===== src/rtl/riscv_instr_encoder.sv =====
// RV32IM instruction encoder: turns field-level requests into 32-bit words,
// expands LI into LUI/ADDI, and queues the results in a small output FIFO.
module riscv_instr_encoder #(
  parameter bit ENABLE_MUL = 1'b1,
  parameter bit ENABLE_DIV = 1'b1,
  parameter int FIFO_DEPTH = 4
) (
  input  logic        clk,
  input  logic        rst_n,
  input  logic        req_valid,
  output logic        req_ready,
  input  logic [3:0]  req_class,
  input  logic [2:0]  req_funct3,
  input  logic        req_alt,
  input  logic [4:0]  req_rd,
  input  logic [4:0]  req_rs1,
  input  logic [4:0]  req_rs2,
  input  logic [31:0] req_imm,
  output logic        instr_valid,
  input  logic        instr_ready,
  output logic [31:0] instr,
  output logic        err_illegal,
  output logic [31:0] instr_count
);
  localparam int AW = $clog2(FIFO_DEPTH);
  localparam int CW = AW + 1;
  localparam logic [CW-1:0] READY_MAX = CW'(FIFO_DEPTH - 2);

  localparam logic [6:0] OP_LUI    = 7'b0110111;
  localparam logic [6:0] OP_AUIPC  = 7'b0010111;
  localparam logic [6:0] OP_JAL    = 7'b1101111;
  localparam logic [6:0] OP_JALR   = 7'b1100111;
  localparam logic [6:0] OP_BRANCH = 7'b1100011;
  localparam logic [6:0] OP_LOAD   = 7'b0000011;
  localparam logic [6:0] OP_STORE  = 7'b0100011;
  localparam logic [6:0] OP_IMM    = 7'b0010011;
  localparam logic [6:0] OP_REG    = 7'b0110011;

  typedef enum logic [3:0] {
    CL_LUI = 4'd0, CL_AUIPC = 4'd1, CL_JAL = 4'd2, CL_JALR = 4'd3,
    CL_BRANCH = 4'd4, CL_LOAD = 4'd5, CL_STORE = 4'd6, CL_IMM = 4'd7,
    CL_REG = 4'd8, CL_MDU = 4'd9, CL_LI = 4'd10
  } class_t;

  typedef enum logic {S_IDLE, S_LI_LO} state_t;

  state_t            state, state_nxt;
  logic [31:0]       mem [FIFO_DEPTH];
  logic [AW-1:0]     wr_ptr, rd_ptr;
  logic [CW-1:0]     count;
  logic [4:0]        li_rd;
  logic [11:0]       li_lo;

  logic              accept, pop, push, legal, need_lo, alt_ok;
  logic              fits12, fits13, fits21;
  logic [6:0]        funct7;
  logic [19:0]       li_hi;
  logic [31:0]       word, push_word;

  assign req_ready   = (state == S_IDLE) && (count <= READY_MAX);
  assign instr_valid = (count != '0);
  assign instr       = instr_valid ? mem[rd_ptr] : '0;
  assign accept      = req_valid && req_ready;
  assign pop         = instr_valid && instr_ready;

  assign fits12 = (req_imm[31:11] == '0) || (req_imm[31:11] == '1);
  assign fits13 = (req_imm[31:12] == '0) || (req_imm[31:12] == '1);
  assign fits21 = (req_imm[31:20] == '0) || (req_imm[31:20] == '1);
  // Rounding the upper part up when bit 11 is set compensates for ADDI sign-extension.
  assign li_hi  = req_imm[31:12] + 20'(req_imm[11]);

  always_comb begin
    word    = '0;
    legal   = 1'b0;
    need_lo = 1'b0;
    funct7  = req_alt ? 7'b0100000 : 7'b0000000;
    alt_ok  = !req_alt
           || (req_class == CL_REG && (req_funct3 == 3'b000 || req_funct3 == 3'b101))
           || (req_class == CL_IMM && req_funct3 == 3'b101);
    case (req_class)
      CL_LUI: begin
        legal = 1'b1;
        word  = {req_imm[31:12], req_rd, OP_LUI};
      end
      CL_AUIPC: begin
        legal = 1'b1;
        word  = {req_imm[31:12], req_rd, OP_AUIPC};
      end
      CL_JAL: begin
        legal = fits21 && !req_imm[0];
        word  = {req_imm[20], req_imm[10:1], req_imm[11], req_imm[19:12], req_rd, OP_JAL};
      end
      CL_JALR: begin
        legal = (req_funct3 == 3'b000) && fits12;
        word  = {req_imm[11:0], req_rs1, 3'b000, req_rd, OP_JALR};
      end
      CL_BRANCH: begin
        legal = (req_funct3 != 3'b010) && (req_funct3 != 3'b011) && fits13 && !req_imm[0];
        word  = {req_imm[12], req_imm[10:5], req_rs2, req_rs1, req_funct3,
                 req_imm[4:1], req_imm[11], OP_BRANCH};
      end
      CL_LOAD: begin
        legal = (req_funct3 inside {3'b000, 3'b001, 3'b010, 3'b100, 3'b101}) && fits12;
        word  = {req_imm[11:0], req_rs1, req_funct3, req_rd, OP_LOAD};
      end
      CL_STORE: begin
        legal = (req_funct3 <= 3'b010) && fits12;
        word  = {req_imm[11:5], req_rs2, req_rs1, req_funct3, req_imm[4:0], OP_STORE};
      end
      CL_IMM: begin
        if (req_funct3[1:0] == 2'b01) begin
          legal = (req_imm[31:5] == '0);
          word  = {funct7, req_imm[4:0], req_rs1, req_funct3, req_rd, OP_IMM};
        end else begin
          legal = fits12;
          word  = {req_imm[11:0], req_rs1, req_funct3, req_rd, OP_IMM};
        end
      end
      CL_REG: begin
        legal = 1'b1;
        word  = {funct7, req_rs2, req_rs1, req_funct3, req_rd, OP_REG};
      end
      CL_MDU: begin
        legal = req_funct3[2] ? ENABLE_DIV : ENABLE_MUL;
        word  = {7'b0000001, req_rs2, req_rs1, req_funct3, req_rd, OP_REG};
      end
      CL_LI: begin
        legal = 1'b1;
        if (fits12) begin
          word = {req_imm[11:0], 5'd0, 3'b000, req_rd, OP_IMM};
        end else begin
          word    = {li_hi, req_rd, OP_LUI};
          need_lo = (req_imm[11:0] != '0);
        end
      end
      default: legal = 1'b0;
    endcase
    legal = legal && alt_ok;
  end

  // Next-state and FIFO write selection; the ADDI half of LI always fits
  // because acceptance required two free entries.
  always_comb begin
    state_nxt = state;
    push      = 1'b0;
    push_word = word;
    case (state)
      S_IDLE: begin
        if (accept && legal) begin
          push = 1'b1;
          if (need_lo) state_nxt = S_LI_LO;
        end
      end
      S_LI_LO: begin
        push      = 1'b1;
        push_word = {li_lo, li_rd, 3'b000, li_rd, OP_IMM};
        state_nxt = S_IDLE;
      end
      default: state_nxt = S_IDLE;
    endcase
  end

  always_ff @(posedge clk or negedge rst_n) begin
    if (!rst_n) begin
      state       <= S_IDLE;
      li_rd       <= '0;
      li_lo       <= '0;
      err_illegal <= 1'b0;
      wr_ptr      <= '0;
      rd_ptr      <= '0;
      count       <= '0;
      instr_count <= '0;
    end else begin
      state       <= state_nxt;
      err_illegal <= accept && !legal;
      if (accept) begin
        li_rd <= req_rd;
        li_lo <= req_imm[11:0];
      end
      if (push) wr_ptr <= wr_ptr + AW'(1);
      if (pop) begin
        rd_ptr      <= rd_ptr + AW'(1);
        instr_count <= instr_count + 32'd1;
      end
      case ({push, pop})
        2'b10:   count <= count + CW'(1);
        2'b01:   count <= count - CW'(1);
        default: count <= count;
      endcase
    end
  end

  always_ff @(posedge clk) begin
    if (push) mem[wr_ptr] <= push_word;
  end

endmodule


===== config.mk =====
export PLATFORM = ihp-sg13g2
export DESIGN_NAME = riscv_instr_encoder
export DESIGN_NICKNAME = d
export VERILOG_FILES = /design/src/rtl/riscv_instr_encoder.sv
export SDC_FILE = /design/constraint.sdc
export NUM_CORES = 1
export LEC_CHECK = 0
export ABC_AREA = 1
export BUFFER_PORTS_ARGS = -buffer_cell sg13g2_buf_2
export CAP_MARGIN = 20
export CORE_UTILIZATION = 45
export DETAILED_ROUTE_END_ITERATION = 8
export PLACE_DENSITY = 0.68
export SYNTH_ARGS = -nofsm -noshare
export SYNTH_HDL_FRONTEND = slang
export SYNTH_SLANG_ARGS = --single-unit
export TNS_END_PERCENT = 30

===== constraint.sdc =====
create_clock -name clk -period 2.8 [get_ports clk]
set_clock_uncertainty 0.15 [all_clocks]
set_input_delay 0.42 -clock clk [delete_from_list [all_inputs] [get_ports clk]]
set_output_delay 0.42 -clock clk [all_outputs]
set_load 0.05 [all_outputs]

Word-level counts from Yosys, hierarchy flattened. Memory sizes are Yosys's and may differ from the RTL's. Index checks and enable logic that the tools add are counted. Widths: inputs -> output; s select.

$lt $le $gt $ge: 2. Bitwise operators: 1. Mux-type cells: 18. Reduce and logical (&&, ||, !) cells: 35. Equal/unequal tests: 22. $add $sub $neg: 6.

Operator list (number): $pmux 32 s11 (1); $mux 32 (4); $add 32x1->32 const B (1); $logic_not 27->1 (1); $eq 21x21->1 const B (1); $logic_not 21->1 (1); $add 20x1->20 (1); $eq 20x20->1 const B (1); $logic_not 20->1 (1); $eq 4x3->1 const B (4); $logic_and 1x1->1 (15); $eq 12x12->1 const B (1); $eq 4x4->1 const B (3); $logic_not 12->1 (1); $reduce_bool 12->1 (1); $eq 4x2->1 const B (2); $mux 1 (8); $pmux 1 s7 (1); $eq 3x3->1 const B (2); $le 3x2->1 const B (2); $logic_or 1x1->1 (6); $mux 6 (1); $ne 3x2->1 const B (2); $pmux 3 s2 (1); 17 further kinds (22).

Register bits after elaboration: 58. Memories kept: 1. Memory bits (writable): 128. Logic and storage cells: 93. Input bits: 59.

Memory list: mem (words 4, bits a word 32, rd ports 1, clocked after Yosys merged registers in 0, write ports 1, RTL line 48) `logic [31:0] mem [FIFO_DEPTH];`.

Longest topological paths before layout. Gate-level depths: netlist (run 1).

Depth in word-level cells: 11. Mapped depth: 18.

Least setup slack after synthesis (run 1). Ideal clock, no wire load.

Path type: input to register. From: input port req_imm[12]. To: memory mem[1][25]. Setup time: 0.126 ns. Setup slack: 0.662 ns. Data required time: 2.524 ns. Stages: 18. Path buffers: 4. Data arrival time: 1.861 ns. Cell sequence: buf_8 nand2_2 nor2_2 nand3b_1 buf_4 nor3_2 nand4_1 nand2_2 nand2_2 nand2_2 nand3_1 nand2_2 nand2_2 nor2_2 buf_8 buf_8 nand2_1 o21ai_1.

Word-level cells in the longest chain between the ends: 11. Elaborated cells between the ends (all ways): 24.

RTL lines: from (decl) (RTL line 18) `input logic [31:0] req_imm,`; $eq 20x20->1 or $logic_not 20->1 (tied branches) (RTL line 67) `assign fits13 = (req_imm[31:12] == '0) || (req_imm[31:12] == '1);`; $logic_or 1x1->1 (RTL line 67); $logic_and 1x1->1 (2 in a row) (RTL line 98) `legal = (req_funct3 != 3'b010) && (req_funct3 != 3'b011) && fits13 && !req_imm[0];`; $pmux 1 s7 (RTL line 80) `case (req_class)`; $logic_and 1x1->1 (RTL line 138) `legal = legal && alt_ok;`; $logic_and 1x1->1 (RTL line 149) `if (accept && legal) begin`; $mux 1 (RTL line 149); $pmux 1 s2 (RTL line 147) `case (state)`; $mux 1 (RTL line 194) `if (push) mem[wr_ptr] <= push_word;`; $mux 1 (implied by the code) (RTL line 194); to (decl) (RTL line 48).

Parallel ways exist; a longest one is shown, timed or not.

Worst setup path after layout (run 1).
From: register rd_ptr[0]. To: output port instr[14].

Word-level cells in the longest chain between the ends: 2.

RTL lines: from (decl) (RTL line 49) `logic [AW-1:0] wr_ptr, rd_ptr;`; from (signal assigned) (RTL line 182) `rd_ptr <= rd_ptr + AW'(1);`; $mem_v2 4x32; $mux 32 (RTL line 62) `assign instr = instr_valid ? mem[rd_ptr] : '0;`; to (decl) (RTL line 21) `output logic [31:0] instr,`.

Every way passes these cells.

==> flow_summary_export.csv, run 1 <==
group,metric,value,unit
status,outcome,"complete, but fails checks",
status,violations_in_the_final_reports,"max-fanout violations",
sta,finalWorstSetupSlack,0.417,ns
worst_setup_path,start_kind,"flop",
layout,layout.cells.most_common_list,"inv_1 (222), a21oi_1 (192), dfrbpq_1 (182)",
worst_setup_path,cp_data_arrival_time,1.81,ns
layout,final_cells,1630,
cts,postCtsHoldBufs,0,
cts,h-tree-depth,5,
layout,finish.net_count,1681,
route,detail_route.first_pass.iterations,4,
route,wl_metal4,1040,um
global_route,first_global_vias,9261,
cts,cts_setup_buffers,0,
sta,timing.final.crit_share,0.851,
cts,cts.repair.resized,0,
worst_setup_path,timing.critical_path.required,2.23,ns
placed_design,preCtsSetupSlack,0.255,ns
cts,cts_sinks,182,
global_route,grt_overflow,0,
worst_setup_path,critical_path_peak_fanout,8,
pwr,vdd.ir_drop.worst,0.0160,V
placed_design,routability_driven_placement_congestion_ratio,0.539,
route,vias_per_cell,5.58,
floorplan,die_h,236,um
sta,report.final.setup_viol,0,
sta,max_freq,0.420,GHz
layout,insertedDiodeCount,0,
floorplan,die_w,236,um
min_path,worst_hold_path_type,"in2reg",
sta,tns,0,ns
pwr,p_leak,1210,nW
synth,syn_inst,1275,
sta,report.final.hold_viol_count,0,
sta,grt_setup_unrepaired,"no",
worst_setup_path,path_type_of_the_worst_setup_path,"reg2out",
placed_design,place.port_buffers,125,
synth,sequential_share_of_the_synthesized_area,0.490,
pwr,finalPower,11.0,mW
global_route,grt_start_max_net_pins,17,
sta,timing.final.crit_period,2.38,ns
floorplan,dieArea,55700,um^2
route,detail_route.wl_per_cell,23.8,um
floorplan,tapcell.inserted,0,
synth,mappedNetlistArea,18200,um^2
route,routedLengthmetal2,19700,um
floorplan,initial_utilization,0.461,
layout,design_area,21800,um^2
route,wl_metal3,18100,um
floorplan,floorplan.core_area,39400,um^2
route,drcViolationCount,0,
route,routed-via-count,9103,
placed_design,post-place-cells,1571,
sta,hold-worst-slack,0.0900,ns
cts,tritoncts,"done",
global_route,grt_usage,0.0930,
route,wl,38900,um
global_route,initial_antenna_violation_count,0,
cts,ctsRootBufferMaster,"buf_8",
layout,synthToLayoutAreaGrowth,19.6,%
cts,clkSlewWorstSetupHoldPaths,0.03,ns
synth,synthesis.area_per_instance,14.3,um^2
cts,clk_latency,0.37,ns
synth,synth_flop_cell,"dfrbpq_1",
route,antenna_left,0,
sta,max_fanout_violation_count,1,
placed_design,post-dp-hpwl,31200,um
synth,synth.ff_latch_count,182,
worst_setup_path,setup.worst_path.end_class,"output pin",
layout,finished_core_util,0.552,
global_route,grt_pass1_wl,60500,um
synth,yosysUniqueCellTypes,30,
layout,drive_gt1_frac,0.120,
route,number_of_drc_violations_after_detailed_routing_iteration_0,551,
cts,max-clock-path-buffers,3,
layout,mostFrequentLayoutCell,"inv_1",
floorplan,ios,126,
floorplan,rows,52,
sta,tightest_slew,0.407,ns
placed_design,post_dp_cell_area,20200,um^2
sta,slew_violations,0,
sta,timing.max_slew.rel_slack,0.838,
synth,yosys_warnings,1,
job,max_cap_violations,0,
pwr,p_per_area,504,nW/um^2
cts,cts_made_buffers,49,
==> Yosys cell counts, types with 13 or more instances <==
cell type	instances	share of area
a22oi_1	20	0.012
nor2b_1	19	0.0095
o21ai_1	155	0.077
nand2_1	159	0.063
dfrbpq_1	182	0.49
nor2_1	124	0.049
buf_8	16	0.021
a21oi_1	192	0.096
nand3_1	37	0.018
xnor2_1	17	0.014
inv_1	212	0.063
buf_1	37	0.015
nor3_1	14	0.0070
buf_4	13	0.010
==> kinds of logic (layout without fill, tap and decap cells) <==
| kind of cell | count (synthesis) | in the layout | share of synthesized area |
|---|---|---|---|
| AOI/OAI and AO/OA | 374 | 374 | 0.191 |
| xor gates and xnor gates | 28 | 28 | 0.0223 |
| buffers and inverters | 284 | 516 | 0.114 |
| DFF | 182 | 182 | 0.490 |
| muxes | 6 | 6 | 0.00598 |
| other | 1 | 124 | 0.000399 |
| and+or+nand+nor | 400 | 400 | 0.176 |
==> area by class of cell <==
type,count,area (um^2)
flip-flops and latches,182,8920
tie cells,124,900
clock buffers,49,1500
repair buffers,245,2040
multi-input cells,808,7190
fillers,2303,17700
clock inverters,10,54.4
inverters,212,1150
==> routing by layer <==
layer,part of all wire,track usage
Metal2,0.51,0.221
Metal3,0.46,0.156
Metal4,0.027,0.000546
Metal5,0.00026,0
==> where the power goes <==
group,switching [mW],internal [mW]
registers,0.308,4.86
logic,2.26,0.989
clock network,0.837,1.71
==> flip-flops by register name (all words and copies together) (netlist names) <==
name         cells
mem            124
state            1
instr_count     32
err_illegal      1
li_rd            5
wr_ptr           2
count            3
li_lo           12
rd_ptr           2
==> worst max-delay path: stages, from the launching register on <==
cell and delay [ns]:
dfrbpq_1 0.24, buf_1 0.15, buf_1 0.20, buf_1 0.22, buf_1 0.20, a21oi_1 0.10, o21ai_1 0.05, a21oi_1 0.11
buf_2 0.17
==> final timing paths <==
| check | start | to | slack [ns] | depth (start not counted) |
|---|---|---|---|---|
| setup / recovery | rd_ptr[0] | instr[14] | 0.42 | 8 |
| hold / removal | req_imm[9] | li_lo[9] | 0.09 | 3 |
| setup reg to reg | instr_count[10] | instr_count[30] | 0.64 | 12 |
| hold reg to reg | instr_count[31] | instr_count[31] | 0.13 | 1 |
| max in group asynchronous | rst_n | instr_count[30] | 1.64 | 4 |
| min in group asynchronous | rst_n | count[1] | 0.16 | 1 |
Power figures use the tool's default switching activity.
==> inputs of run 2 (changes only) <==
--- a/config.mk
+++ b/config.mk
@@ -10,6 +10,7 @@
 export CAP_MARGIN = 20
 export CORE_UTILIZATION = 45
 export DETAILED_ROUTE_END_ITERATION = 8
+export GPL_TIMING_DRIVEN = 0
 export PLACE_DENSITY = 0.68
 export SYNTH_ARGS = -nofsm -noshare
 export SYNTH_HDL_FRONTEND = slang
==> constraint.sdc (replaced) <==
create_clock -name clk -period 2.7 [get_ports clk]
set_clock_uncertainty 0.15 [all_clocks]
set_input_delay 0.405 -clock clk [delete_from_list [all_inputs] [get_ports clk]]
set_output_delay 0.405 -clock clk [all_outputs]
set_load 0.05 [all_outputs]
==> flow_summary_export.csv, run 2 (same netlist as run 1, synthesis figures left out) <==
group,metric,value,unit
layout,mostFrequentLayoutCell,"inv_1",
sta,max_freq,0.408,GHz
floorplan,die_w,236,um
cts,cts_setup_buffers,0,
sta,report.final.setup_viol,0,
sta,max_fanout_violation_count,1,
placed_design,place.port_buffers,118,
route,detail_route.wl_per_cell,26.2,um
job,max_cap_violations,0,
global_route,grt_start_max_net_pins,17,
route,wl,43100,um
route,vias_per_cell,5.68,
sta,hold-worst-slack,0.0753,ns
global_route,grt_pass1_wl,66200,um
cts,max-clock-path-buffers,3,
sta,finalWorstSetupSlack,0.246,ns
global_route,grt_overflow,0,
worst_setup_path,setup.worst_path.end_class,"output pin",
floorplan,rows,52,
sta,report.final.hold_viol_count,0,
sta,timing.max_slew.rel_slack,0.833,
layout,finish.net_count,1696,
layout,flip_flop_count_of_the_largest_register_after_layout,124,
status,outcome,"complete, but fails checks",
layout,seqCellArea,8920,um^2
cts,ctsRootBufferMaster,"buf_8",
route,antenna_left,0,
route,detail_route.first_pass.iterations,4,
layout,largest_registers,"mem (124), instr_count (32), li_lo (12)",
pwr,vdd.ir_drop.worst,0.00933,V
global_route,grt_usage,0.103,
worst_setup_path,path_type_of_the_worst_setup_path,"reg2out",
cts,clkSlewWorstSetupHoldPaths,0.03,ns
floorplan,tapcell.inserted,0,
min_path,worst_hold_path_type,"in2reg",
global_route,first_global_vias,9678,
pwr,finalPower,11.5,mW
placed_design,preCtsSetupSlack,-0.0275,ns
layout,layout.cells.most_common_list,"inv_1 (222), a21oi_1 (192), dfrbpq_1 (182)",
sta,tightest_slew,0.418,ns
cts,clk_latency,0.37,ns
floorplan,floorplan.core_area,39400,um^2
worst_setup_path,timing.critical_path.required,2.14,ns
sta,timing.final.crit_period,2.45,ns
placed_design,post-dp-hpwl,34300,um
layout,multi_input_area,7190,um^2
layout,final_cells,1645,
layout,drive_gt1_frac,0.133,
layout,registers.top_by_ff_count,"mem",
pwr,p_leak,1200,nW
worst_setup_path,start_kind,"flop",
placed_design,routability_driven_placement_congestion_ratio,0.533,
cts,tritoncts,"done",
cts,h-tree-depth,5,
worst_setup_path,critical_path_peak_fanout,8,
floorplan,ios,126,
floorplan,dieArea,55700,um^2
layout,insertedDiodeCount,0,
floorplan,die_h,236,um
global_route,initial_antenna_violation_count,0,
route,number_of_drc_violations_after_detailed_routing_iteration_0,599,
sta,slew_violations,0,
sta,grt_setup_unrepaired,"no",
route,routed-via-count,9348,
layout,synthToLayoutAreaGrowth,22.1,%
worst_setup_path,cp_data_arrival_time,1.90,ns
cts,postCtsHoldBufs,0,
layout,num-fill-cells,2204,
floorplan,initial_utilization,0.461,
sta,tns,0,ns
status,violations_in_the_final_reports,"max-fanout violations",
cts,cts.repair.resized,0,
placed_design,post-place-cells,1586,
pwr,p_per_area,518,nW/um^2
cts,cts_sinks,182,
sta,timing.final.crit_share,0.909,
cts,cts_made_buffers,49,
worst_setup_path,rrSetupSlack,0.27,ns
route,drcViolationCount,0,
==> run 2: cell types whose count changed in the layout (fill, tap and decap cells not counted), sizes merged <==
cell and change:
buf +15
==> run 2: final timing paths <==
check                      cells past startpoint       startpoint               to
max in group asynchronous                      5            rst_n   instr_count[8]
min                                            3      req_imm[11]        li_lo[11]
min in group asynchronous                      2            rst_n        wr_ptr[0]
max                                            9        rd_ptr[0]        instr[21]
max reg2reg                                   13         count[0]  instr_count[30]
min reg2reg                                    1  instr_count[31]  instr_count[31]
==> run 2: cell type report <==
type / instances / share of cell area
plain buffers: 72 / 0.0416
clock buffers: 49 / 0.0677
clock inverters: 10 / 0.00245
inverters: 212 / 0.0519
multi-input cells: 808 / 0.324
flip-flops and latches: 182 / 0.401
tie cells: 124 / 0.0405
repair buffers: 188 / 0.0710
==> run 2: metrics by stage <==
step                      instance area (um^2)  utilization
final                                    22200        0.564
after detailed placement                 20700        0.524
after global routing                     22200        0.564
after floorplan                          19100            -
after CTS                                22200        0.564
after global placement                   20200        0.511
==> run 2: where the power goes <==
group          total [mW]  internal (mW)  switching [mW]
Clock                2.64           1.77           0.872
Sequential           5.34           5.04           0.300
Combinational        3.54           1.08            2.46
==> run 2: worst max-delay path, stage by stage (launching register included) <==
cell,delay (ns)
dfrbpq_1,0.17
buf_1,0.09
buf_1,0.15
inv_1,0.07
buf_1,0.17
buf_1,0.17
buf_1,0.24
o21ai_1,0.11
a21oi_1,0.16
buf_2,0.20
==> run 2: layer usage <==
layer	global-route usage	part of all wire	up-vias	routed length [um]
Metal2	0.251	0.51	4224	22100
Metal5	0	0.00088	-	38
Metal3	0.167	0.45	234	19300
Metal1	-	-	4882	-
Metal4	0.00429	0.038	8	1630
==> inputs of run 3 (changes only) <==
--- a/config.mk
+++ b/config.mk
@@ -10,7 +10,6 @@
 export CAP_MARGIN = 20
 export CORE_UTILIZATION = 45
 export DETAILED_ROUTE_END_ITERATION = 8
-export GPL_TIMING_DRIVEN = 0
 export PLACE_DENSITY = 0.68
 export SYNTH_ARGS = -nofsm -noshare
 export SYNTH_HDL_FRONTEND = slang
==> flow_summary_export.csv, run 3 (same netlist as run 1, synthesis figures left out) <==
group,metric,value,unit
worst_setup_path,slowest_delay,0.28,ns
floorplan,ios,126,
cts,postCtsHoldBufs,0,
route,routedLengthmetal2,19700,um
cts,h-tree-depth,5,
cts,cts_setup_buffers,0,
layout,registers.top_by_ff_count,"mem",
min_path,holdCritStartpoint,"req_imm[5]",
worst_setup_path,worstPathCellList,"buf_1 > buf_1 > buf_1 > buf_1 > a21oi_1 > o21ai_1 > a21oi_1 > buf_2",
worst_setup_path,slowest_stage,"dfrbpq_1",
worst_setup_path,rr_startpoint,"instr_count[10]",
cts,max-clock-path-buffers,3,
worst_setup_path,path_type_of_the_worst_setup_path,"reg2out",
job,max_cap_violations,0,
layout,synthToLayoutAreaGrowth,19.3,%
pwr,vdd.ir_drop.worst,0.0127,V
pwr,p_per_area,523,nW/um^2
route,number_of_drc_violations_after_detailed_routing_iteration_0,521,
floorplan,dieArea,55700,um^2
sta,timing.final.crit_period,2.34,ns
floorplan,rows,52,
global_route,grt_pass1_wl,60700,um
global_route,first_global_vias,9221,
worst_setup_path,cp_data_arrival_time,1.78,ns
status,outcome,"complete, but fails checks",
layout,finish.net_count,1669,
sta,timing.final.crit_share,0.866,
floorplan,tapcell.inserted,0,
route,detail_route.wl_per_cell,24.1,um
floorplan,die_w,236,um
cts,cts_sinks,182,
floorplan,die_h,236,um
sta,tightest_slew,0.463,ns
layout,insertedDiodeCount,0,
placed_design,routability_driven_placement_congestion_ratio,0.537,
pwr,p_leak,1210,nW
worst_setup_path,start_kind,"flop",
layout,flip_flop_count_of_the_largest_register_after_layout,124,
route,wl_metal4,1080,um
sta,timing.max_slew.rel_slack,0.816,
cts,clk_latency,0.37,ns
floorplan,floorplan.core_area,39400,um^2
placed_design,post-place-cells,1559,
route,wl_metal3,18200,um
layout,mostFrequentLayoutCell,"inv_1",
route,wl,38900,um
worst_setup_path,timing.critical_path.required,2.14,ns
sta,max_freq,0.428,GHz
placed_design,post-dp-hpwl,31400,um
layout,layout.cells.most_common_list,"inv_1 (222), a21oi_1 (192), dfrbpq_1 (182)",
status,violations_in_the_final_reports,"max-fanout violations",
global_route,grt_usage,0.0938,
cts,cts.repair.resized,0,
route,routed-via-count,9007,
cts,ctsRootBufferMaster,"buf_8",
sta,grt_setup_unrepaired,"no",
route,antenna_left,0,
global_route,grt_start_max_net_pins,17,
sta,slew_violations,0,
sta,report.final.setup_viol,0,
route,drcViolationCount,0,
worst_setup_path,critical_path.startpoint,"rd_ptr[0]",
cts,cts_made_buffers,49,
worst_setup_path,setup.worst_path.end_class,"output pin",
global_route,initial_antenna_violation_count,0,
worst_setup_path,critical_path_peak_fanout,8,
worst_setup_path,worst_path_most_repeated_cell,"buf_1",
floorplan,initial_utilization,0.461,
placed_design,place.port_buffers,125,
global_route,grt_overflow,0,
sta,max_fanout_violation_count,1,
min_path,worst_hold_path_type,"in2reg",
route,detail_route.first_pass.iterations,5,
layout,drive_gt1_frac,0.125,
route,vias_per_cell,5.57,
layout,final_cells,1618,
pwr,finalPower,11.4,mW
sta,report.final.hold_viol_count,0,
sta,tns,0,ns
layout,largest_registers,"mem (124), instr_count (32), li_lo (12)",
cts,tritoncts,"done",
cts,clkSlewWorstSetupHoldPaths,0.03,ns
[run 3: cell count changes in the layout (fill, tap and decap cells not counted)]
cell	change
buf_1	-11
buf_16	-1
buf_2	+11
buf_4	-13
buf_8	-13
[run 3: layout make-up]
| cell class | instances | area, um^2 |
|---|---|---|
| clock inverter | 10 | 54.4 |
| sequential | 182 | 8920 |
| timing repair buffer | 233 | 1980 |
| tie | 124 | 900 |
| clock buffer | 49 | 1500 |
| fill | 2313 | 17700 |
| multi-input combinational | 808 | 7190 |
| inverter | 212 | 1150 |
[run 3: worst max-delay path: cells and delay by family (launching register included)]
kind	cells	cell delay, ns
DFF	1	0.28
buffers and inverters	5	0.88
AOI/OAI and AO/OA	3	0.26
[run 3: path summary, 6_finish.rpt]
path                            depth (start not counted)              end  slack, ns
worst min-delay path                                    3         li_lo[5]       0.09
worst max register to register                         12  instr_count[30]       0.50
min in group asynchronous                               1  instr_count[20]       0.14
worst min register to register                          1  instr_count[31]       0.13
worst max-delay path                                    8        instr[11]       0.36
max in group asynchronous                               3         li_lo[3]       1.67
[run 3: routing by layer]
layer | global-route usage | share of wire | vias up
Metal1 | - | - | 4816
Metal2 | 0.224 | 0.51 | 4008
Metal3 | 0.157 | 0.47 | 183
Metal4 | 0 | 0.028 | 0
Metal5 | 0 | 0 | -
[run 3: power by group]
part	internal (mW)	switching [mW]
registers	5.04	0.337
logic	1.03	2.33
clock network	1.77	0.857
[run 3: through the flow]
step	setup WS (ns)	hold slack (ns)	utilization	area (um^2)
CTS	0.335	0.0582	0.550	21700
global route	0.194	0.0626	0.550	21700
detailed placement	0.145	0.122	0.511	20100
global placement	0.190	0.124	0.511	20100
finish	0.362	0.0855	0.550	21700
floorplan	0.577	0.112	-	19100
